This run uses the IHP SG13G2 PDK with a modified .lib file. The gates' delay, capacitance and power values were changed, so the results differ from those of the original IHP SG13G2. The other PDK files (.lef, .gds, wire RC) are unchanged.

<file path="config.mk">
export PLATFORM = ihp-sg13g2
export DESIGN_NAME = fifo_uart_tx_flat
export DESIGN_NICKNAME = d
export VERILOG_FILES = /design/src/rtl/fifo_uart_tx_if.sv /design/src/rtl/fifo_uart_tx.sv /design/src/flat_wrapper.sv
export SDC_FILE = /design/constraint.sdc
export NUM_CORES = 1
export LEC_CHECK = 0
export BUFFER_PORTS_ARGS = -buffer_cell sg13g2_buf_2
export CORE_MARGIN = 17
export CORE_UTILIZATION = 50
export DETAILED_ROUTE_END_ITERATION = 7
export GPL_TIMING_DRIVEN = 0
export LIB_FILES = /design/modified/sg13g2_stdcell_typ_1p20V_25C.lib
export PLACE_DENSITY = 0.73
export SLEW_MARGIN = 0
export SYNTH_ARGS = -nofsm -noshare
export SYNTH_HDL_FRONTEND = slang
export SYNTH_SLANG_ARGS = --single-unit
</file>
<file path="constraint.sdc">
create_clock -name clk -period 0.8 [get_ports clk]
set_input_delay 0.04 -clock clk [delete_from_list [all_inputs] [get_ports clk]]
set_output_delay 0.04 -clock clk [all_outputs]
set_load 0.03 [all_outputs]
</file>
<file path="src/rtl/fifo_uart_tx_if.sv">
`default_nettype none
// ============================================================================
//  Module      : fifo_uart_tx_if
//  Description : FIFO read port + serial TX handshake bundle for fifo_uart_tx.
//                master = FIFO / control side, slave = the serialiser.
//  Revision    : 1.0  initial release
// ============================================================================
interface fifo_uart_tx_if #(
    parameter int WIDTH = 8
) ();
    logic             tx_enable;
    logic             fifo_empty;
    logic [WIDTH-1:0] fifo_data;
    logic             fifo_rd_en;
    logic             tx;
    logic             busy;
    logic             frame_done;

    modport master (
        output tx_enable,
        output fifo_empty,
        output fifo_data,
        input  fifo_rd_en,
        input  tx,
        input  busy,
        input  frame_done
    );

    modport slave (
        input  tx_enable,
        input  fifo_empty,
        input  fifo_data,
        output fifo_rd_en,
        output tx,
        output busy,
        output frame_done
    );
endinterface
`default_nettype wire

</file>
<file path="src/rtl/fifo_uart_tx.sv">
`default_nettype none
// ============================================================================
//  Module      : fifo_uart_tx
//  Description : Pops bytes from a synchronous FIFO and serialises each one as
//                an async UART frame (start, WIDTH data LSB first, optional
//                even parity, one stop). All outputs registered.
//  Revision    : 1.0  initial release
// ============================================================================
module fifo_uart_tx #(
    parameter int WIDTH        = 8,
    parameter int CLKS_PER_BIT = 16,
    parameter int DIV_WIDTH    = 16,
    parameter int PARITY_EN    = 0
) (
    input  wire logic      clk,
    input  wire logic      reset,
    fifo_uart_tx_if.slave  bus
);

    localparam int                   c_BIT_W     = $clog2(WIDTH + 1);
    localparam logic [c_BIT_W-1:0]   c_LAST_BIT  = c_BIT_W'(WIDTH - 1);
    localparam logic [DIV_WIDTH-1:0] c_BAUD_LAST = DIV_WIDTH'(CLKS_PER_BIT - 1);
    localparam logic [DIV_WIDTH-1:0] c_BAUD_PRE  = DIV_WIDTH'(CLKS_PER_BIT - 2);
    localparam logic [DIV_WIDTH-1:0] c_BAUD_ONE  = DIV_WIDTH'(1);
    localparam logic [1:0]           c_SETTLED   = 2'd2;
    localparam bit                   c_PARITY    = (PARITY_EN != 0);

    typedef enum logic [2:0] {
        S_IDLE   = 3'd0,
        S_POP    = 3'd1,
        S_LOAD   = 3'd2,
        S_START  = 3'd3,
        S_DATA   = 3'd4,
        S_PARITY = 3'd5,
        S_STOP   = 3'd6
    } state_t;

    state_t               r_state;
    logic [WIDTH-1:0]     r_shift;
    logic                 r_parity;
    logic [DIV_WIDTH-1:0] r_baud;
    logic [c_BIT_W-1:0]   r_bit_cnt;
    logic [1:0]           r_settle;
    logic                 r_tx;
    logic                 r_rd_en;
    logic                 r_busy;
    logic                 r_frame_done;

    logic                 w_bit_end;
    logic                 w_pre_end;
    logic                 w_settled;
    logic [WIDTH-1:0]     w_shift_next;

    assign w_bit_end    = (r_baud == c_BAUD_LAST);
    assign w_pre_end    = (r_baud == c_BAUD_PRE);
    assign w_settled    = (r_settle == c_SETTLED);
    assign w_shift_next = r_shift >> 1;

    // Frame sequencer: pop, load, then shift out start/data/parity/stop bits.
    // tx is updated one edge ahead so the registered line changes exactly on
    // each bit boundary.
    always_ff @(posedge clk or negedge reset) begin
        if (!reset) begin
            r_state      <= S_IDLE;
            r_shift      <= '0;
            r_parity     <= 1'b0;
            r_baud       <= '0;
            r_bit_cnt    <= '0;
            r_settle     <= 2'd0;
            r_tx         <= 1'b1;
            r_rd_en      <= 1'b0;
            r_busy       <= 1'b0;
            r_frame_done <= 1'b0;
        end else begin
            r_rd_en      <= 1'b0;
            r_frame_done <= 1'b0;
            // fifo_empty is not trustworthy straight out of reset
            if (!w_settled) begin
                r_settle <= r_settle + 2'd1;
            end
            case (r_state)
                S_IDLE: begin
                    r_tx <= 1'b1;
                    if (w_settled && bus.tx_enable && !bus.fifo_empty) begin
                        r_state <= S_POP;
                        r_rd_en <= 1'b1;
                        r_busy  <= 1'b1;
                    end
                end
                S_POP: begin
                    r_state <= S_LOAD;
                end
                S_LOAD: begin
                    r_shift   <= bus.fifo_data;
                    r_parity  <= 1'b0;
                    r_baud    <= '0;
                    r_bit_cnt <= '0;
                    r_tx      <= 1'b0;
                    r_state   <= S_START;
                end
                S_START: begin
                    if (w_bit_end) begin
                        r_baud  <= '0;
                        r_tx    <= r_shift[0];
                        r_state <= S_DATA;
                    end else begin
                        r_baud <= r_baud + c_BAUD_ONE;
                    end
                end
                S_DATA: begin
                    if (w_bit_end) begin
                        r_baud   <= '0;
                        r_shift  <= w_shift_next;
                        r_parity <= r_parity ^ r_shift[0];
                        if (r_bit_cnt == c_LAST_BIT) begin
                            if (c_PARITY) begin
                                r_tx    <= r_parity ^ r_shift[0];
                                r_state <= S_PARITY;
                            end else begin
                                r_tx    <= 1'b1;
                                r_state <= S_STOP;
                            end
                        end else begin
                            r_bit_cnt <= r_bit_cnt + 1'b1;
                            r_tx      <= w_shift_next[0];
                        end
                    end else begin
                        r_baud <= r_baud + c_BAUD_ONE;
                    end
                end
                S_PARITY: begin
                    if (w_bit_end) begin
                        r_baud  <= '0;
                        r_tx    <= 1'b1;
                        r_state <= S_STOP;
                    end else begin
                        r_baud <= r_baud + c_BAUD_ONE;
                    end
                end
                S_STOP: begin
                    // registered pulse lands on the final stop cycle
                    if (w_pre_end) begin
                        r_frame_done <= 1'b1;
                    end
                    if (w_bit_end) begin
                        r_baud  <= '0;
                        r_busy  <= 1'b0;
                        r_state <= S_IDLE;
                    end else begin
                        r_baud <= r_baud + c_BAUD_ONE;
                    end
                end
                default: begin
                    r_tx    <= 1'b1;
                    r_busy  <= 1'b0;
                    r_baud  <= '0;
                    r_state <= S_IDLE;
                end
            endcase
        end
    end

    assign bus.tx         = r_tx;
    assign bus.fifo_rd_en = r_rd_en;
    assign bus.busy       = r_busy;
    assign bus.frame_done = r_frame_done;

endmodule
`default_nettype wire

</file>
<file path="src/flat_wrapper.sv">
// flat-port wrapper written by rule: the top's interface ports become plain ports
module fifo_uart_tx_flat 
#(
    parameter int WIDTH        = 8,
    parameter int CLKS_PER_BIT = 16,
    parameter int DIV_WIDTH    = 16,
    parameter int PARITY_EN    = 0
)
  (clk, reset, bus_tx_enable, bus_fifo_empty, bus_fifo_data, bus_fifo_rd_en, bus_tx, bus_busy, bus_frame_done);
  fifo_uart_tx_if #(.WIDTH(WIDTH)) bus_i ();
  input  wire logic clk;
  input  wire logic reset;
  input wire logic [$bits(bus_i.tx_enable)-1:0] bus_tx_enable;
  input wire logic [$bits(bus_i.fifo_empty)-1:0] bus_fifo_empty;
  input wire logic [$bits(bus_i.fifo_data)-1:0] bus_fifo_data;
  output wire logic [$bits(bus_i.fifo_rd_en)-1:0] bus_fifo_rd_en;
  output wire logic [$bits(bus_i.tx)-1:0] bus_tx;
  output wire logic [$bits(bus_i.busy)-1:0] bus_busy;
  output wire logic [$bits(bus_i.frame_done)-1:0] bus_frame_done;
  assign bus_i.tx_enable = bus_tx_enable;
  assign bus_i.fifo_empty = bus_fifo_empty;
  assign bus_i.fifo_data = bus_fifo_data;
  assign bus_fifo_rd_en = bus_i.fifo_rd_en;
  assign bus_tx = bus_i.tx;
  assign bus_busy = bus_i.busy;
  assign bus_frame_done = bus_i.frame_done;
  fifo_uart_tx #(.WIDTH(WIDTH), .CLKS_PER_BIT(CLKS_PER_BIT), .DIV_WIDTH(DIV_WIDTH), .PARITY_EN(PARITY_EN)) u_core (.clk(clk), .reset(reset), .bus(bus_i));
endmodule
</file>
<file path="ihp-sg13g2_excerpts/config.mk">
# Some lines of ihp-sg13g2/config.mk
# The design's config.mk overrides what is set with ?=.
export DONT_USE_CELLS += \
sg13g2_lgcp_1 \
sg13g2_sighold \
sg13g2_slgcp_1 \
sg13g2_dfrbp_2
export IO_PLACER_V ?= Metal2
export IO_PLACER_H ?= Metal3
export CORE_MARGIN ?= 17.5
export PLACE_DENSITY ?= 0.65
export MIN_ROUTING_LAYER    ?= Metal2
export MAX_ROUTING_LAYER    ?= Metal5
</file>
<file path="ihp-sg13g2_excerpts/tech.lef">
# Some lines of ihp-sg13g2/lef/sg13g2_tech.lef
LAYER Metal2
  TYPE ROUTING ;
  DIRECTION VERTICAL ;
  PITCH 0.48 ;
  WIDTH 0.20 ;
END Metal2
LAYER Metal3
  TYPE ROUTING ;
  DIRECTION HORIZONTAL ;
  PITCH 0.42 ;
  WIDTH 0.20 ;
END Metal3
LAYER Metal4
  TYPE ROUTING ;
  DIRECTION VERTICAL ;
  PITCH 0.48 ;
  WIDTH 0.20 ;
END Metal4
LAYER Metal5
  TYPE ROUTING ;
  DIRECTION HORIZONTAL ;
  PITCH 0.42 ;
  WIDTH 0.20 ;
END Metal5
# Some lines of ihp-sg13g2/lef/sg13g2_stdcell.lef
SITE CoreSite
  CLASS CORE ;
  SIZE 0.48 BY 3.78 ;
END CoreSite
</file>
<file path="ihp-sg13g2_excerpts/setRC.tcl">
# Some lines of ihp-sg13g2/setRC.tcl
# Resistance in kohm and capacitance in pF, per um of wire. Final timing uses extracted values instead.
set_layer_rc -layer Metal2 -resistance 2.53519E-03 -capacitance 1.69121E-04
set_layer_rc -layer Metal3 -resistance 1.54329E-03 -capacitance 1.82832E-04
set_layer_rc -layer Metal4 -resistance 6.31424E-04 -capacitance 1.66454E-04
set_layer_rc -layer Metal5 -resistance 6.84051E-04 -capacitance 8.57431E-05
set_wire_rc -signal -resistance 2.07259E-03 -capacitance 1.73072E-04
set_wire_rc -clock -resistance 2.48603E-03 -capacitance 1.44812E-04
</file>
<file path="ihp-sg13g2_excerpts/modified/cells.lib">
/* Modified .lib (not the original IHP SG13G2 values) */
/* An excerpt, not the whole library; the values are the modified ones that the flow read. Cells:
   for some kinds of gate, the type with the most instances after synthesis of the first run. Some
   cells of the worst setup path after synthesis of the first run are included. Delay tables are
   given for some arcs of that path, cut to the rows and columns near its slews and loads. Where
   several tables fit an arc's edges, the slowest sets its delay; tables that set no delay on this
   path are left out. Further tables are examples, with their first few index points only. Other
   cells, attributes and tables are omitted. */
/* /design/modified/sg13g2_stdcell_typ_1p20V_25C.lib (modified) */
library (sg13g2_stdcell_typ_1p20V_25C) {
  delay_model : table_lookup;
  capacitive_load_unit (1,pf);
  leakage_power_unit : "1pW";
  time_unit : "1ns";
  voltage_unit : "1V";
  nom_voltage : 1.2;
  power_lut_template (POWER_7x7ds1) {
    variable_1 : input_transition_time;
    variable_2 : total_output_net_capacitance;
  }
  lu_table_template (TIMING_DELAY_7x7ds1) {
    variable_1 : input_net_transition;
    variable_2 : total_output_net_capacitance;
  }
  power_lut_template (passive_POWER_7x1ds1) {
    variable_1 : input_transition_time;
  }
  cell (sg13g2_a21oi_1) {
    area : 9.072;
    cell_leakage_power : 89.2921;
    pin (Y) {
      direction : "output";
      function : "!((A1*A2)+B1)";
      max_capacitance : 0.3;
      timing () {
        related_pin : "A1";
        timing_sense : negative_unate;
        timing_type : combinational;
        cell_rise (TIMING_DELAY_7x7ds1) {
          index_1 ("0.0186, 0.0966, 0.174");
          index_2 ("0.001, 0.0234, 0.039");
          values ( \
            "0.0262697, 0.100074, 0.150492", \
            "0.0406828, 0.118251, 0.168907", \
            "0.0485725, 0.133533, 0.184834" \
          );
        }
      }
    }
    pin (A1) {
      direction : "input";
      capacitance : 0.0029235;
      rise_capacitance : 0.00289634;
      fall_capacitance : 0.00295066;
    }
    pin (A2) {
      direction : "input";
      capacitance : 0.00295801;
      rise_capacitance : 0.00300295;
      fall_capacitance : 0.00291307;
    }
    pin (B1) {
      direction : "input";
      capacitance : 0.00279194;
      rise_capacitance : 0.00286034;
      fall_capacitance : 0.00272356;
    }
  }
  cell (sg13g2_and4_1) {
    area : 14.5152;
    cell_leakage_power : 72.9163;
    pin (X) {
      direction : "output";
      function : "(A*B*C*D)";
      max_capacitance : 0.3;
      timing () {
        related_pin : "D";
        timing_sense : positive_unate;
        timing_type : combinational;
        cell_rise (TIMING_DELAY_7x7ds1) {
          index_1 ("0.0186, 0.0966");
          index_2 ("0.001, 0.0234, 0.039");
          values ( \
            "0.0754213, 0.120158, 0.144743", \
            "0.0905143, 0.135458, 0.159974" \
          );
        }
      }
    }
    pin (A) {
      direction : "input";
      capacitance : 0.00241717;
      rise_capacitance : 0.00240353;
      fall_capacitance : 0.0024308;
    }
    pin (B) {
      direction : "input";
      capacitance : 0.00254571;
      rise_capacitance : 0.00258087;
      fall_capacitance : 0.00251054;
    }
    pin (C) {
      direction : "input";
      capacitance : 0.00254101;
      rise_capacitance : 0.00258567;
      fall_capacitance : 0.00249636;
    }
    pin (D) {
      direction : "input";
      capacitance : 0.00254913;
      rise_capacitance : 0.00260342;
      fall_capacitance : 0.00249484;
    }
  }
  cell (sg13g2_buf_1) {
    area : 7.2576;
    cell_leakage_power : 50.7458;
    pin (X) {
      direction : "output";
      function : "A";
      max_capacitance : 0.3;
    }
    pin (A) {
      direction : "input";
      capacitance : 0.00228602;
      rise_capacitance : 0.00231566;
      fall_capacitance : 0.00225639;
    }
  }
  cell (sg13g2_buf_16) {
    area : 45.36;
    pin (X) {
      direction : "output";
      function : "A";
      max_capacitance : 4.8;
      timing () {
        related_pin : "A";
        timing_sense : positive_unate;
        timing_type : combinational;
        cell_rise (TIMING_DELAY_7x7ds1) {
          index_1 ("0.0186, 0.0966");
          index_2 ("0.001, 0.3744, 0.624");
          values ( \
            "0.0363802, 0.0844623, 0.113102", \
            "0.0608465, 0.109704, 0.138284" \
          );
        }
      }
    }
    pin (A) {
      direction : "input";
      capacitance : 0.0172204;
      rise_capacitance : 0.0175092;
      fall_capacitance : 0.0169316;
    }
  }
  cell (sg13g2_buf_4) {
    area : 14.5152;
    pin (X) {
      direction : "output";
      function : "A";
      max_capacitance : 1.2;
      timing () {
        related_pin : "A";
        timing_sense : positive_unate;
        timing_type : combinational;
        cell_rise (TIMING_DELAY_7x7ds1) {
          index_1 ("0.0186, 0.0966");
          index_2 ("0.001, 0.0936, 0.156");
          values ( \
            "0.0460608, 0.0952068, 0.123821", \
            "0.0731653, 0.12308, 0.151546" \
          );
        }
      }
    }
    pin (A) {
      direction : "input";
      capacitance : 0.00373917;
      rise_capacitance : 0.00389779;
      fall_capacitance : 0.00358056;
    }
  }
  cell (sg13g2_dfrbpq_1) {
    area : 48.9888;
    cell_leakage_power : 239.943;
    pin (Q) {
      direction : "output";
      function : "IQ";
      max_capacitance : 0.3;
      timing () {
        related_pin : "CLK";
        timing_sense : non_unate;
        timing_type : rising_edge;
        cell_rise (TIMING_DELAY_7x7ds1) {
          index_1 ("0.0186, 0.0966");
          index_2 ("0.001, 0.0234");
          values ( \
            "0.110982, 0.157305", \
            "0.137657, 0.184388" \
          );
        }
      }
    }
    pin (CLK) {
      direction : "input";
      capacitance : 0.0034621;
      rise_capacitance : 0.00371169;
      fall_capacitance : 0.00317091;
      internal_power () {
        rise_power (passive_POWER_7x1ds1) {
          index_1 ("0.0186, 0.0966, 0.174");
          values ( \
            "0.0138085, 0.0133256, 0.0133586" \
          );
        }
      }
    }
    pin (D) {
      direction : "input";
      capacitance : 0.00177452;
      rise_capacitance : 0.00176191;
      fall_capacitance : 0.00178715;
    }
    pin (RESET_B) {
      direction : "input";
      capacitance : 0.00635832;
      rise_capacitance : 0.00637074;
      fall_capacitance : 0.00634798;
    }
    ff (IQ,IQN) {
      clear : "RESET_B'";
      clocked_on : "CLK";
      next_state : "D";
    }
  }
  cell (sg13g2_inv_1) {
    area : 5.4432;
    cell_leakage_power : 47.2524;
    pin (Y) {
      direction : "output";
      function : "!(A)";
      max_capacitance : 0.3;
      timing () {
        related_pin : "A";
        timing_sense : negative_unate;
        timing_type : combinational;
        cell_rise (TIMING_DELAY_7x7ds1) {
          index_1 ("0.0186, 0.0966");
          index_2 ("0.001, 0.0234");
          values ( \
            "0.0108993, 0.0449954", \
            "0.0211117, 0.0675109" \
          );
        }
      }
    }
    pin (A) {
      direction : "input";
      capacitance : 0.00306817;
      rise_capacitance : 0.00312354;
      fall_capacitance : 0.00301281;
    }
  }
  cell (sg13g2_mux2_1) {
    area : 18.144;
    cell_leakage_power : 201.998;
    pin (X) {
      direction : "output";
      function : "(!S*A0)+(S*A1)";
      max_capacitance : 0.3;
      timing () {
        related_pin : "A0";
        timing_sense : positive_unate;
        timing_type : combinational;
        cell_rise (TIMING_DELAY_7x7ds1) {
          index_1 ("0.0186, 0.0966, 0.174");
          index_2 ("0.001, 0.0234");
          values ( \
            "0.0660981, 0.125182", \
            "0.0958103, 0.155173", \
            "0.116029, 0.176139" \
          );
        }
      }
    }
    pin (A0) {
      direction : "input";
      capacitance : 0.00264152;
      rise_capacitance : 0.00268186;
      fall_capacitance : 0.00260118;
    }
    pin (A1) {
      direction : "input";
      capacitance : 0.00274038;
      rise_capacitance : 0.00278056;
      fall_capacitance : 0.0027002;
    }
    pin (S) {
      direction : "input";
      capacitance : 0.00479779;
      rise_capacitance : 0.00484176;
      fall_capacitance : 0.00475383;
    }
  }
  cell (sg13g2_nand2_1) {
    area : 7.2576;
    cell_leakage_power : 44.6851;
    pin (Y) {
      direction : "output";
      function : "!(A*B)";
      max_capacitance : 0.3;
    }
    pin (A) {
      direction : "input";
      capacitance : 0.00236646;
      rise_capacitance : 0.00240066;
      fall_capacitance : 0.00233226;
    }
    pin (B) {
      direction : "input";
      capacitance : 0.00244206;
      rise_capacitance : 0.00253874;
      fall_capacitance : 0.00234536;
    }
  }
  cell (sg13g2_nand4_1) {
    area : 10.8864;
    pin (Y) {
      direction : "output";
      function : "!(A*B*C*D)";
      max_capacitance : 0.3;
      timing () {
        related_pin : "C";
        timing_sense : negative_unate;
        timing_type : combinational;
        cell_fall (TIMING_DELAY_7x7ds1) {
          index_1 ("0.0186, 0.0966");
          index_2 ("0.001, 0.0234, 0.039");
          values ( \
            "0.0720626, 0.233974, 0.345455", \
            "0.0954044, 0.261263, 0.373124" \
          );
        }
      }
    }
    pin (A) {
      direction : "input";
      capacitance : 0.00235424;
      rise_capacitance : 0.00238003;
      fall_capacitance : 0.00232846;
    }
    pin (B) {
      direction : "input";
      capacitance : 0.00246848;
      rise_capacitance : 0.00254772;
      fall_capacitance : 0.00238923;
    }
    pin (C) {
      direction : "input";
      capacitance : 0.00248384;
      rise_capacitance : 0.0025735;
      fall_capacitance : 0.00239417;
    }
    pin (D) {
      direction : "input";
      capacitance : 0.00245946;
      rise_capacitance : 0.00255944;
      fall_capacitance : 0.00235948;
    }
  }
  cell (sg13g2_nor2_1) {
    area : 7.2576;
    cell_leakage_power : 65.5096;
    pin (Y) {
      direction : "output";
      function : "!(A+B)";
      max_capacitance : 0.3;
      timing () {
        related_pin : "A";
        timing_sense : negative_unate;
        timing_type : combinational;
        cell_rise (TIMING_DELAY_7x7ds1) {
          index_1 ("0.0186, 0.0966, 0.174");
          index_2 ("0.001, 0.0234, 0.039");
          values ( \
            "0.0268467, 0.110667, 0.168125", \
            "0.0419908, 0.130586, 0.188237", \
            "0.0502195, 0.147965, 0.206353" \
          );
        }
      }
      internal_power () {
        related_pin : "B";
        rise_power (POWER_7x7ds1) {
          index_1 ("0.0186, 0.0966, 0.174");
          index_2 ("0.001, 0.0234, 0.039");
          values ( \
            "0.00319907, 0.00379743, 0.00380102", \
            "0.00307961, 0.00343467, 0.00348554", \
            "0.00330029, 0.003403, 0.00343026" \
          );
        }
      }
    }
    pin (A) {
      direction : "input";
      capacitance : 0.00288865;
      rise_capacitance : 0.00286157;
      fall_capacitance : 0.00291572;
    }
    pin (B) {
      direction : "input";
      capacitance : 0.00277311;
      rise_capacitance : 0.00284313;
      fall_capacitance : 0.00270307;
    }
  }
  cell (sg13g2_o21ai_1) {
    area : 9.072;
    cell_leakage_power : 87.3816;
    pin (Y) {
      direction : "output";
      function : "!((A1+A2)*B1)";
      max_capacitance : 0.3;
      timing () {
        related_pin : "B1";
        timing_sense : negative_unate;
        timing_type : combinational;
        when : "(!A1 * A2)";
        cell_rise (TIMING_DELAY_7x7ds1) {
          index_1 ("0.0186, 0.0966, 0.174");
          index_2 ("0.001, 0.0234");
          values ( \
            "0.016251, 0.0643951", \
            "0.030995, 0.0912987", \
            "0.0387576, 0.113739" \
          );
        }
      }
      internal_power () {
        related_pin : "B1";
        rise_power (POWER_7x7ds1) {
          index_1 ("0.0186, 0.0966");
          index_2 ("0.001, 0.0234");
          values ( \
            "0.00255469, 0.00332939", \
            "0.00232333, 0.00297335" \
          );
        }
      }
    }
    pin (A1) {
      direction : "input";
      capacitance : 0.0030344;
      rise_capacitance : 0.00311776;
      fall_capacitance : 0.00295103;
    }
    pin (A2) {
      direction : "input";
      capacitance : 0.00300654;
      rise_capacitance : 0.00317479;
      fall_capacitance : 0.00283829;
    }
    pin (B1) {
      direction : "input";
      capacitance : 0.00288867;
      rise_capacitance : 0.00296966;
      fall_capacitance : 0.00280768;
    }
  }
  cell (sg13g2_or3_1) {
    area : 12.7008;
    cell_leakage_power : 99.9769;
    pin (X) {
      direction : "output";
      function : "(A+B+C)";
      max_capacitance : 0.3;
      timing () {
        related_pin : "A";
        timing_sense : positive_unate;
        timing_type : combinational;
        cell_rise (TIMING_DELAY_7x7ds1) {
          index_1 ("0.0186, 0.0966, 0.174");
          index_2 ("0.001, 0.0234");
          values ( \
            "0.0426072, 0.08725", \
            "0.0695917, 0.114495", \
            "0.0879377, 0.133562" \
          );
        }
      }
    }
    pin (A) {
      direction : "input";
      capacitance : 0.00298336;
      rise_capacitance : 0.00299553;
      fall_capacitance : 0.00297121;
    }
    pin (B) {
      direction : "input";
      capacitance : 0.00290677;
      rise_capacitance : 0.00294904;
      fall_capacitance : 0.00286451;
    }
    pin (C) {
      direction : "input";
      capacitance : 0.00276354;
      rise_capacitance : 0.0028743;
      fall_capacitance : 0.0026528;
    }
  }
  cell (sg13g2_xnor2_1) {
    area : 14.5152;
    cell_leakage_power : 109.07;
    pin (Y) {
      direction : "output";
      function : "!(A^B)";
      max_capacitance : 0.3;
      timing () {
        related_pin : "A";
        timing_sense : non_unate;
        timing_type : combinational;
        cell_rise (TIMING_DELAY_7x7ds1) {
          index_1 ("0.0186, 0.0966");
          index_2 ("0.001, 0.0234, 0.039");
          values ( \
            "0.0271981, 0.0932075, 0.138174", \
            "0.0409689, 0.109291, 0.15444" \
          );
        }
      }
    }
    pin (A) {
      direction : "input";
      capacitance : 0.0047223;
      rise_capacitance : 0.00475018;
      fall_capacitance : 0.00469442;
    }
    pin (B) {
      direction : "input";
      capacitance : 0.00427418;
      rise_capacitance : 0.00429207;
      fall_capacitance : 0.00425629;
    }
  }
}
</file>
# results with the modified .lib
======== Word level (Yosys, flattened, before mapping) ========
Index checks and enable logic that the tools add are counted.
W data, S select, Z words.
cells by class
  muxes and demuxes ....................... 26
  eq/ne operators ......................... 17
  $add $sub $neg .......................... 3
  bitwise logic cells ..................... 2
  reductions and logical operators ........ 14
operators by type and width
  operator                 count
  $eq A16 B4 Y1 const B    2
  $pmux W16 S2             1
  $pmux W3 S7              1
  $mux W3                  6
  $add A16 B1 Y16 const B  1
  $mux W16                 1
  $pmux W8 S2              1
  $ne A2 B1 Y1 const B     6
  $mux W1                  10
  $eq A3 B3 Y1 const B     3
  $mux W4                  2
  $mux W8                  1
  $pmux W4 S2              1
  $eq A3 B2 Y1 const B     2
  $reduce_and A3 Y1        2
  $reduce_and A6 Y1        1
  $pmux W1 S5              1
  $reduce_or A5 Y1         1
  $add A4 B1 Y4 const B    1
  $eq A4 B3 Y1 const B     1
  $reduce_and A4 Y1        1
  $reduce_or A2 Y1         2
  $reduce_or A4 Y1         1
  $eq A3 B1 Y1 const B     1
  other kinds (10)         12
storage, ports and cells
  register bits after elaboration ......... 37
  input port bits ......................... 12
  output and inout bits ................... 4

======== Longest topological paths before layout ========
Gate-level depths: netlist of the first run.
  depth after elaboration ................. 5
  mapped depth ............................ 7

======== Worst setup path after synthesis of the first run ========
OpenSTA, ideal clock, no wires.
  kind .................................... register to register
  start ................................... register u_core.r_baud[2]
  end ..................................... register u_core.r_bit_cnt[1]
  cell stages (with the launch flop) ...... 8
  arrival time ............................ 573 ps
  path buffers ............................ 3
  setup slack ............................. 141 ps
  setup time .............................. 86 ps
  required time ........................... 714 ps
  cell sequence ........................... dfrbpq_1 > and4_1 > buf_4 > and4_1 > buf_8 > buf_16 > nand4_1 > o21ai_1
between the ends
  cells in the longest elaborated chain, start to end .. 3
ends and longest elaborated chain
  element                      RTL line             text
  from (decl)                  fifo_uart_tx.sv:41   logic [DIV_WIDTH-1:0] r_baud;
  from (signal assigned)       fifo_uart_tx.sv:107  r_baud <= r_baud + c_BAUD_ONE;
  from (signal assigned)       fifo_uart_tx.sv:128  r_baud <= r_baud + c_BAUD_ONE;
  from (signal assigned)       fifo_uart_tx.sv:137  r_baud <= r_baud + c_BAUD_ONE;
  $eq A16 B4 Y1                fifo_uart_tx.sv:54   assign w_bit_end = (r_baud == c_BAUD_LAST);
  $ne A2 B1 Y1 (no line)       -
  $reduce_and A3 Y1 (no line)  -
  to (signal assigned)         fifo_uart_tx.sv:124  r_bit_cnt <= r_bit_cnt + 1'b1;
  to (decl)                    fifo_uart_tx.sv:42   logic [c_BIT_W-1:0] r_bit_cnt;
Every way passes these cells.
A chain may end at the register's enable or synchronous reset.

======== Worst setup path after layout of the first run ========
  start ................................... register u_core.r_baud[0]
  end ..................................... register u_core.r_bit_cnt[1]
The elaborated chain is that of the path after synthesis.

======== Use of the excerpt's cells after synthesis of the first run ========
cells by type
  cell type         count  area of all instances (sq um)
  dfrbpq_1          37     1,812.6
  nor2_1            23     166.9
  inv_1             16     87.1
  o21ai_1           14     127.0
  a21oi_1           11     99.8
  nand2_1           11     79.8
  nand4_1           9      98.0
  and4_1            6      87.1
  xnor2_1           6      87.1
  buf_1             5      36.3
  buf_16            1      45.4
  mux2_1            1      18.1
  buf_4             1      14.5
  or3_1             1      12.7
  other types (19)  67     811.0
  all cells         209    3,583.4

======== Slew, load and delay along the worst setup path after synthesis of the first run ========
OpenSTA, ideal clock, no wires.
start of the path
  kind .................................... register to register
  launch clock arrival .................... 0.0000 ns
arcs
  cell type  timing arc  edges         slew at the input (ns)  fanout  load capacitance (pF)  cell delay (ns)  output arrival (ns)
  dfrbpq_1   CLK to Q    rise to rise  0.0000                  6       0.0158                 0.1350           0.1350
  and4_1     D to X      rise to rise  0.0524                  1       0.0039                 0.0878           0.2228
  buf_4      A to X      rise to rise  0.0230                  8       0.0200                 0.0577           0.2805
  and4_1     D to X      rise to rise  0.0243                  1       0.0088                 0.0921           0.3726
  buf_8      A to X      rise to rise  0.0335                  5       0.0313                 0.0487           0.4213
  buf_16     A to X      rise to rise  0.0193                  10      0.0299                 0.0403           0.4616
  nand4_1    C to Y      rise to fall  0.0140                  1       0.0028                 0.0837           0.5454
  o21ai_1    B1 to Y     fall to rise  0.0693                  1       0.0018                 0.0278           0.5731
end of the path
  arrival time ............................ 0.5731 ns
  required time ........................... 0.7144 ns
  setup slack ............................. 0.1413 ns

# results with the modified .lib
==> reports/summary.md, run 1 <==
The combinational cell fraction of total power is 0.019, and the worst hold slack is 12.8 ps. The flow ran to the end, and the final reports show no timing, DRC or antenna violations. The tools report the sequential share of power as 0.742. Setup repair after global routing could not meet its margin everywhere.

Data on the critical path arrives at its endpoint at 800 ps. Traced cell by cell, the critical path runs through and4_1, buf_8, and4_1, buf_8, buf_16, buf_8, nand4_1, o21ai_1. The post-route DRC violation count came out at 0. Kind of cell adding the most delay to the critical path: simple AND/OR/NAND/NOR gates. From synthesis to final layout, the design area changed by 16.9%. The run gives 2 as the number of buffers on the longest clock path. The run gives 0.914 as the remaining max-slew budget at the tightest pin. The worst setup path is launched from a register.

The run gives 3820 um^2 as the standard cell area after detailed placement. The Metal2 track demand over resource came out at 0.157. Count of endpoints failing hold in the final timing report: 0. Path category of the worst min-delay check: in -> reg.

TritonCTS built the clock tree. Die boundary height: 119 um. For this block, the via count after detailed routing is 1679. The number of global-route vias before repair was 1694.

The post-detailed-routing wire length is 6.13 mm. The post-route clock period utilization came out at 0.943. Among all stages on the critical path, the largest delay is contributed by sg13g2_dfrbpq_2. The sequential share of the synthesized area was 0.506. At the later pin of the worst-skew pair, clock insertion delay measures 140 ps. At the pin with the least slew margin, the transition time is 216 ps. The count of antenna diodes in the layout was 0. Summed over all cells, the static leakage comes to 83.3 nW. The share of cells above drive strength 1 is 0.193. The tools report the final worst clock skew as 3.76 ps. Static timing analysis puts the maximum clock frequency at 1330 MHz. The tools report the number of H-tree branching levels as 3. The share of the synthesized area in the top cell type works out to 0.506. The smallest clock period supported by the final layout is computed as 755 ps. The detailed router finished its first iteration with 110 violations. STA classifies the critical path endpoint as a register.

The count of buffers added on input and output ports is 15. The clock drives 37 sinks. The cell area after layout is 4190 um^2, and the ratio of total power to cell area is 999 nW/um^2.

Counting the fill cells in the layout gives 349. The synthesized design contains 37 register bits. Internal power comes to 3.65 mW.

The detailed-routing iteration count for the pre-antenna-repair pass was 4; the post-detailed-route via-to-cell ratio was 6.36. Width of the chip: 119 um. Across the run, the number of max-cap violations was 0. Routability-driven placement finished with a final weighted congestion of 0.485. Standard-cell row count: 21. In this design, the critical path's most frequently occurring cell is sg13g2_buf_8. The full die area was 14100 um^2; the tap cell count was 0. The synthesized area per cell works out to 17.1 um^2. The total number of yosys warnings was 1; the footprint of the multi-input gates was 1540 um^2. The global routing usage on Metal4 is 0.00472, and the delay of the slowest critical-path stage is 140 ps. The Metal3 demand-to-capacity share in global routing is 0.100. The most used flip-flop cell after synthesis is sg13g2_dfrbpq_1. The run gives 0.239 as the clock group share of total power. Utilization after layout: 0.628. Ranked by instance count, the synthesized netlist is headed by 37 x sg13g2_dfrbpq_1, 23 x sg13g2_nor2_1, 16 x sg13g2_inv_1. The most instantiated library cell after synthesis was sg13g2_dfrbpq_1. The number of slew-limit violations in the final report was 0; the sum of internal, switching and leakage power was 4.18 mW. The max-fanout violation count came out at 0. The count of nets after finishing was 275; the register area was 1820 um^2. The logs give 0.531 mW for the net switching component of the power and 9.92 mm for the global-route wire length before repair. The switching part of the total power was 0.127. Start-to-end type of the worst setup path: reg -> reg. For the initial antenna violation count, the log shows 0. For the overall fraction of global-route tracks in use, the log shows 0.0635. Data on the critical path is required at its endpoint by 850 ps.

The final sum of negative setup slack came out at 0 ps. The initial cell density of the core was 0.537; the largest net degree at the start of global routing was 9. Clock tree synthesis selected as its root buffer the cell sg13g2_buf_4. Summing every instance area after synthesis gives 3580 um^2. After global routing the overflow that remains totals 0. The TritonCTS buffer count is 9. The count of endpoints failing setup in the final report is 0.

The count of distinct cell types in the synthesized netlist was 33. After clock tree synthesis, the clock-pin slew on the worst setup and hold paths is 30 ps. The wire length per cell is 23.2 um, and the post-synthesis instance total is 209. The critical-path maximum fanout is 8, and the boundary pin count is 16. The cell accounting for the most synthesized area was sg13g2_dfrbpq_1. Detailed placement ended at an HPWL of 4.33 mm. The number of buffers and inverters on the critical path is 4. After synthesis, the cell types taking the most area are sg13g2_dfrbpq_1 51%, sg13g2_nor2_1 4.7%, sg13g2_a221oi_1 4.1%. Total nets after synthesis: 221. Worst voltage drop across the vdd grid: 6.75 mV.

For the placeable core region, the log shows 6670 um^2. The run gives 0 as the remaining number of nets flagged by the antenna check after routing. Busiest layer in global routing: Metal2.
## sequential cells by signal, summed over array words and instances (netlist names)
name	cells
u_core.r_baud	16
u_core.r_shift	8
u_core.r_bit_cnt	4
u_core.r_state	3
u_core.r_settle	2
u_core.bus.busy	1
u_core.bus.fifo_rd_en	1
u_core.bus.frame_done	1
u_core.bus.tx	1
## power by group through the flow
| stage | logic [mW] | clock network [mW] | registers, mW |
|---|---|---|---|
| 2_1_floorplan | 0.0195 | 0 | 3.11 |
| 3_3_place_gp | 0.0677 | 0 | 3.11 |
| 3_5_place_dp | 0.0756 | 0 | 3.11 |
| 4_1_cts | 0.0760 | 1.03 | 3.10 |
| 5_1_grt | 0.0862 | 1.11 | 3.10 |
| 6_report | 0.0779 | 1.00 | 3.10 |
## cell usage in the layout (no fill, tap or decap), drive strengths merged
cell	synthesis	final
a22oi	2	2
nand2	12	12
buf	11	65
and4	6	6
dfrbpq	37	37
nand2b	4	4
nand3b	2	2
and3	3	3
xor2	5	5
dlygate4sd3	0	1
nand3	9	9
o21ai	14	14
or2	1	1
and2	4	4
xnor2	6	6
a21oi	12	12
or3	1	1
nor3	4	4
inv	16	16
nor2b	3	3
nand4	9	9
a21o	7	7
nor4	6	6
a221oi	10	10
mux2	1	1
nor2	24	24
## per-stage QoR
stage	setup WS [ps]	instances
floorplan	141	209
global placement	56.2	224
detailed placement	-40.4	238
CTS	0.0225	253
global route	-3.06	264
finish	45.4	264
## per-layer routing
metal,share of wire,wire [um]
Metal5,0,0
Metal4,0.042,257
Metal3,0.42,2600
Metal2,0.53,3270
## cell type report
type,instances,share of cell area
Clock buffer,12,0.0416
Inverter,16,0.0208
Multi-Input combinational cell,145,0.367
Timing Repair Buffer,43,0.0910
Buffer,11,0.0442
Sequential cell,37,0.435
## logic make-up (layout without fill, tap and decap cells)
group | after synthesis | after routing | synth area share
buf+inv | 27 | 82 | 0.0734
compound gates | 45 | 45 | 0.139
xor+xnor | 11 | 11 | 0.0446
simple gates | 88 | 88 | 0.232
mux | 1 | 1 | 0.00506
flops | 37 | 37 | 0.506
## repair_timing
| action | 4_1_cts | 5_1_grt |
|---|---|---|
| endpoints found under the hold margin | 0 | 1 |
| gates cloned | 0 | 0 |
| gates resized for setup | 7 | 10 |
| hold buffers | 0 | 1 |
| pin swaps | 2 | 7 |
| endpoints found under the setup margin | 5 | 21 |
| setup buffers | 3 | 10 |
## path summary, 6_finish.rpt
path,from,to,slack [ps],depth (start not counted)
min in group asynchronous,reset,u_core.r_state[0],130,2
worst max register to register,u_core.r_baud[0],u_core.r_bit_cnt[1],50,8
worst min-delay path,bus_fifo_data[0],u_core.r_shift[0],10,3
worst max-delay path,u_core.r_baud[0],u_core.r_bit_cnt[1],50,8
max in group asynchronous,reset,u_core.r_baud[12],460,3
worst min register to register,u_core.r_settle[0],u_core.r_settle[0],190,1
## worst register-to-register path: cells and delay by family, from the launching register on
kind / cells / stage delay [ps]
buffers and inverters: 4 / 180
flip-flops: 1 / 140
AND/OR/NAND/NOR: 3 / 300
AO/OA/AOI/OAI: 1 / 40
No activity file was read; power rests on OpenSTA's default activity.
==> run 2, diff against run 1 <==
SETUP_SLACK_MARGIN = 0.4   (was unset)
# results with the modified .lib
==> reports/summary.md, run 2 (synthesis results as in run 1) <==
The logs give 9.93 ps for the worst hold slack and 140 ps for the clock latency on the worst-skew pair. The path category of the worst min-delay check is in -> reg. The clock period could shrink to 713 ps. At the end of routability-driven placement, the weighted congestion stood at 0.483. The utilization after layout is 0.764, and the remaining number of nets flagged by the antenna check after routing is 0.

Detailed placement finished with a half-perimeter wire length of 4.49 mm. The actual transition at the worst max-transition pin was 186 ps; the data required time at the worst endpoint was 860 ps. The max-fanout violation count is 0, and the count of antenna diodes in the layout is 0. For the worst setup path, the data arrival time is 770 ps.

Placeable core region: 6670 um^2. The count of buffers added on input and output ports is 15. Across the run, the number of max-cap violations was 0. The sink count of the clock tree was 37; the flip-flop count of the largest register, all copies and words added was 16. The tap cell count came out at 0. Before antenna repair, the detailed router went through 4 iterations.

The count of endpoints failing setup in the final report was 0; the initial cell density of the core was 0.537. Clock-pin slew was measured on the worst setup and hold paths at 30 ps. No sink is reached through more buffers than the 2 on the longest clock path.

The leading cell type in the layout, fill and taps excluded is sg13g2_buf_1. The floorplan step set the die width to 119 um. The run gives 16 as the boundary pin count. At the end of the flow, the number of nets in the layout was 316. The tools report the full die area as 14100 um^2. In the final layout, the registers with the most flip-flops are u_core.r_baud: 16 flops, u_core.r_shift: 8 flops, u_core.r_bit_cnt: 4 flops. The number of global-route vias before repair was 1819.

The share of cells above drive strength 1 was 0.360. The run gives 1400 MHz as the maximum frequency from static timing analysis. Of all nets on the critical path, the largest fanout is 3. The die boundary height works out to 119 um. The worst setup path is captured at a register.

Clock tree root driver cell: sg13g2_buf_4. Standard-cell row count: 21. TritonCTS built the clock tree.

Power spread over the standard cell area amounts to 840 nW/um^2. In the routed layout, each cell is associated on average with a via count of 6.28. The wire length per cell was 25.9 um. Summed over all layers, the routed wires come to 7.98 mm. In this run the static leakage power is 70.3 nW.

Global routing finished with a remaining overflow of 0. VDD sags by at most 8.37 mV. The remaining max-slew budget at the tightest pin came out at 0.926. The startpoint identified for the worst register-to-register timing path is u_core.r_baud[15]. The critical path is of the reg -> reg type.

Tracing the worst setup path back leads to its startpoint at u_core.r_baud[15]. Between clock sinks in the finished design, the worst skew comes to 4.99 ps. Leaving out fill and tap cells, the most frequent cells in the layout are 44 x sg13g2_buf_1, 25 x sg13g2_buf_2, 22 x sg13g2_dfrbpq_1. Ranked by flip-flop count, first place goes to u_core.r_baud. The run finished with clean final reports. The clock tree synthesis step divided the H-tree into 3 levels.

The run gives 0 as the initial antenna violation count. The number of vias after detailed routing came out at 1935. The post-route clock period utilization came out at 0.892. The area growth from synthesis to layout is 42.2%. The DRC violation total after the first TritonRoute iteration is 114. The overall fraction of global-route tracks in use is 0.0730, and the post-route DRC violation count is 0. The tools report the hold path startpoint as bus_fifo_data[2]. The logs give 9 for the TritonCTS buffer count and 9 for the largest net degree at the start of global routing. Number of slew-limit violations in the final report: 0. Setup repair after global routing could not meet its margin everywhere. The count of endpoints failing hold in the final timing report was 0.

The tools report the launching element type of the critical path as a register. The first global-routing pass estimated 11.3 mm of wire.
==> run 2: changes by cell type in the layout (fill, tap and decap cells not counted), moves of 7 or more <==
cell	change
sg13g2_nor2_1	-10
sg13g2_dfrbpq_1	-9
sg13g2_buf_2	+8
sg13g2_nor2_2	+10
sg13g2_a21oi_2	+7
sg13g2_dfrbpq_2	+9
sg13g2_a21oi_1	-7
sg13g2_buf_8	+15
sg13g2_buf_1	+16
==> run 2: final cells by class <==
cell class	count	area, um^2
fill	273	1570
sequential	37	1840
buffer	11	294
multi-input combinational	145	1650
timing repair buffer	84	1020
inverter	16	88.9
clock buffer	15	196
==> run 2: worst paths after layout <==
| check | endpoint | slack, ps | cells past startpoint |
|---|---|---|---|
| setup / recovery | u_core.r_state[1] | 90 | 6 |
| hold / removal | u_core.r_shift[2] | 10 | 3 |
| setup reg to reg | u_core.r_state[1] | 90 | 6 |
| hold reg to reg | u_core.r_settle[1] | 180 | 1 |
| max in group asynchronous | u_core.r_baud[14] | 440 | 3 |
| min in group asynchronous | u_core.r_state[2] | 20 | 1 |
==> run 2: worst max-delay path, cell delays in order, from the launching register on <==
cell and delay [ps]:
sg13g2_dfrbpq_2 140, sg13g2_nor4_2 110, sg13g2_buf_1 60, sg13g2_nand4_1 120, sg13g2_buf_2 80, sg13g2_a221oi_1 80, sg13g2_a21o_1 50
==> run 2: repair_timing <==
item	in CTS	in global routing
hold buffers	0	2
pin swaps	22	28
setup endpoints to repair	44	45
endpoints found under the hold margin	0	2
resized for setup	45	27
setup buffers	34	20
==> run 2: per-stage QoR <==
step | cells | setup WS, ps | cell area, um^2 | TNS [ps] | total power, mW
after global placement | 224 | 81.7 | 3910 | 0 | 3.19
after detailed placement | 237 | -16.5 | 4000 | -30.3 | 3.20
after global routing | 308 | 33.2 | 5090 | 0 | 4.40
after CTS | 286 | 118 | 4730 | 0 | 4.30
after floorplan | 209 | 170 | 3770 | 0 | 3.14
final | 308 | 86.7 | 5090 | 0 | 4.28
==> run 2: where the power goes <==
part           switching (mW)  internal [mW]
Combinational          0.0491         0.0404
Clock                   0.521          0.563
Sequential            0.00519           3.10
Total                   0.575           3.71
==> run 2: layer usage <==
metal	global-route usage	up-vias	part of all wire	routed length (um)
Metal5	0	-	0	0
Metal2	0.204	856	0.54	4350
Metal3	0.100	112	0.36	2870
Metal1	-	967	-	-
Metal4	0.00202	0	0.096	765
==> run 3, diff against run 2 <==
PLACE_DENSITY = 0.7   (was 0.73)
clock period = 0.9 ns   (was 0.8 ns; I/O delays follow)
# results with the modified .lib
==> reports/summary.md, run 3 (synthesis results as in run 1) <==
The boundary pin count is 16, and the remaining global-route overflow is 0. For the worst setup path, the data required time is 950 ps. The clock group share of total power was 0.257. Walking the worst path, the cells encountered are nor4_2, and4_1, buf_8, buf_16, buf_8, o21ai_1, a221oi_1.

The core region is 6670 um^2. The register with the most flip-flops in the layout has 16 of them. Wires add up to 8.30 mm.

Setup violations remaining at the end of the flow were counted as 0. The initial antenna violation count came out at 0. No sink is reached through more buffers than the 2 on the longest clock path. The area growth from synthesis to layout is 42.6%. The detailed-routing iteration count for the pre-antenna-repair pass is 4, and the tap cell count is 0. Leaving out fill and tap cells, the most frequent cell in the layout is sg13g2_buf_1.

Hold timing on the final database bottoms out at a slack of 17.3 ps. CTS placed an instance of sg13g2_buf_4 at the clock tree root. For the count of nets after finishing, the log shows 317.

The combinational cell fraction of total power was 0.018. The actual transition at the worst max-transition pin was 189 ps; the count of filler cells inserted in the layout was 255. STA classifies the critical path startpoint as a register. At the end of routability-driven placement, the weighted congestion stood at 0.482. The full die area was 14100 um^2; the global-route wire length before repair was 11.9 mm. The tools report the category of the worst setup path capture point as a register.

The initialized floorplan defines 21 standard-cell rows. The wire length per cell was 26.8 um; the worst voltage drop across the vdd grid was 9.56 mV. Along the worst path, the maximum fanout reaches 7. The logs give 70.9 nW for the leakage power of the design and 0.514 mW for the net switching component of the power.

In the final layout, the registers with the most flip-flops are u_core.r_baud: 16 flops, u_core.r_shift: 8 flops, u_core.r_bit_cnt: 4 flops. The tools report the overall fraction of global-route tracks in use as 0.0754. The run finished with clean final reports. Data arrives at the worst endpoint at 790 ps. The initial cell density of the core came out at 0.537.

The largest single stage delay on the critical path is 150 ps. The run gives 0 ps as the final sum of negative setup slack. The post-detailed-placement half-perimeter wirelength was 4.51 mm. For the count of maximum capacitance violations, the log shows 0.

The top register by number of flip-flops was u_core.r_baud. The share of cells above drive strength 1 is 0.374. For the DRC violation total after the first TritonRoute iteration, the log shows 110. The run gives 0 as the count of antenna diodes in the layout. Cell with the largest stage delay on the worst path: sg13g2_dfrbpq_2.

Among the stages of the critical path, the cell type that occurs most often is sg13g2_buf_8. The tools report the number of global-route vias before repair as 1933. The die is 119 um wide. The logs give 9 for the largest net degree at the start of global routing and 0.925 for the remaining max-slew budget at the tightest pin.

The run gives 0 as the count of endpoints failing hold in the final timing report. The remaining number of nets flagged by the antenna check after routing was 0. For the maximum frequency from static timing analysis, the log shows 1350 MHz. The die boundary height is 119 um. The number of hold buffers added after CTS was 0.

In the layout the commonest cells are 45 x sg13g2_buf_1, 29 x sg13g2_buf_2, 19 x sg13g2_dfrbpq_1. The number of vias after detailed routing is 2012. The number of slew-limit violations in the final report is 0, and the clock latency on the worst-skew pair is 140 ps. The sequential share of power came out at 0.725.

TritonCTS built the clock tree. Ratio of total power to cell area: 745 nW/um^2. Input and output buffers added on the ports amount to 15. The number of H-tree branching levels is 3, and the switching part of the total power is 0.135.

Setup repair after global routing could not meet its margin everywhere. The post-route DRC violation count came out at 0. The worst setup path is of the reg -> reg kind.

The TritonCTS buffer count is 9. Clock-pin slew was measured on the worst setup and hold paths at 30 ps. The clock drives 37 sinks. The max-fanout violation count came out at 0. Post-route clock period utilization: 0.824. The run gives 4.67 ps as the final worst clock skew.

The min-delay analysis places its worst path in the category in -> reg. Dividing the detail-routed via count by the number of cells gives 6.49. The smallest clock period supported by the final layout is computed as 741 ps. The tools report the internal power consumption as 3.30 mW.
[run 3: cell count changes in the layout (fill, tap and decap cells not counted), moves of 2 or more]
cell,delta
sg13g2_dlygate4sd3_1,-2
sg13g2_dfrbpq_1,-3
sg13g2_dfrbpq_2,+3
sg13g2_buf_8,-2
sg13g2_buf_2,+4
[run 3: per-stage QoR]
| step | instances | util | instance area [um^2] | total power, mW | setup WS (ps) |
|---|---|---|---|---|---|
| 2_1_floorplan | 209 | - | 3720 | 2.79 | 270 |
| 3_3_place_gp | 224 | 0.579 | 3860 | 2.84 | 182 |
| 3_5_place_dp | 238 | 0.594 | 3960 | 2.85 | 86.8 |
| 4_1_cts | 297 | 0.717 | 4780 | 3.82 | 215 |
| 5_1_grt | 310 | 0.767 | 5110 | 3.92 | 109 |
| 6_report | 310 | 0.767 | 5110 | 3.81 | 159 |
[run 3: power groups by stage]
stage	Sequential (mW)	Clock, mW	Combinational (mW)
2_1_floorplan	2.78	0	0.0181
3_3_place_gp	2.78	0	0.0595
3_5_place_dp	2.78	0	0.0696
4_1_cts	2.76	0.990	0.0700
5_1_grt	2.76	1.08	0.0773
6_report	2.76	0.979	0.0695
[run 3: repair_timing]
| action | CTS | global route |
|---|---|---|
| resized for setup | 52 | 35 |
| pin swaps | 26 | 30 |
| endpoints found under the setup margin | 35 | 35 |
| setup buffers | 43 | 13 |
[run 3: area by class of cell]
class	instances	area, um^2	share of cell area
sequential	37	1850	0.361
multi-input combinational	145	1660	0.324
timing repair buffer	85	1050	0.204
buffer	11	272	0.0532
clock buffer	16	203	0.0398
inverter	16	87.1	0.0170
[run 3: layer usage]
metal | vias up | routed length (um) | share of wire | GRT usage
Metal2 | 959 | 4690 | 0.57 | 0.211
Metal5 | - | 20 | 0.0024 | 0
Metal3 | 81 | 3120 | 0.38 | 0.103
Metal4 | 3 | 467 | 0.056 | 0.00135
Metal1 | 969 | - | - | -
[run 3: worst paths after layout]
check,start,end,slack (ps),cells past startpoint
max in group asynchronous,reset,u_core.r_settle[1],430,4
min in group asynchronous,reset,u_core.r_baud[5],140,2
setup / recovery,u_core.r_baud[4],u_core.bus.tx,160,7
setup reg to reg,u_core.r_baud[4],u_core.bus.tx,160,7
hold / removal,bus_fifo_data[1],u_core.r_shift[1],20,3
hold reg to reg,u_core.r_settle[1],u_core.r_settle[0],180,1
[run 3: critical path, delay by kind of cell, from the launching register on]
family | cells | cell delay (ps)
AND/OR/NAND/NOR | 2 | 260
flip-flops | 1 | 150
buffers and inverters | 3 | 130
AO/OA/AOI/OAI | 2 | 110
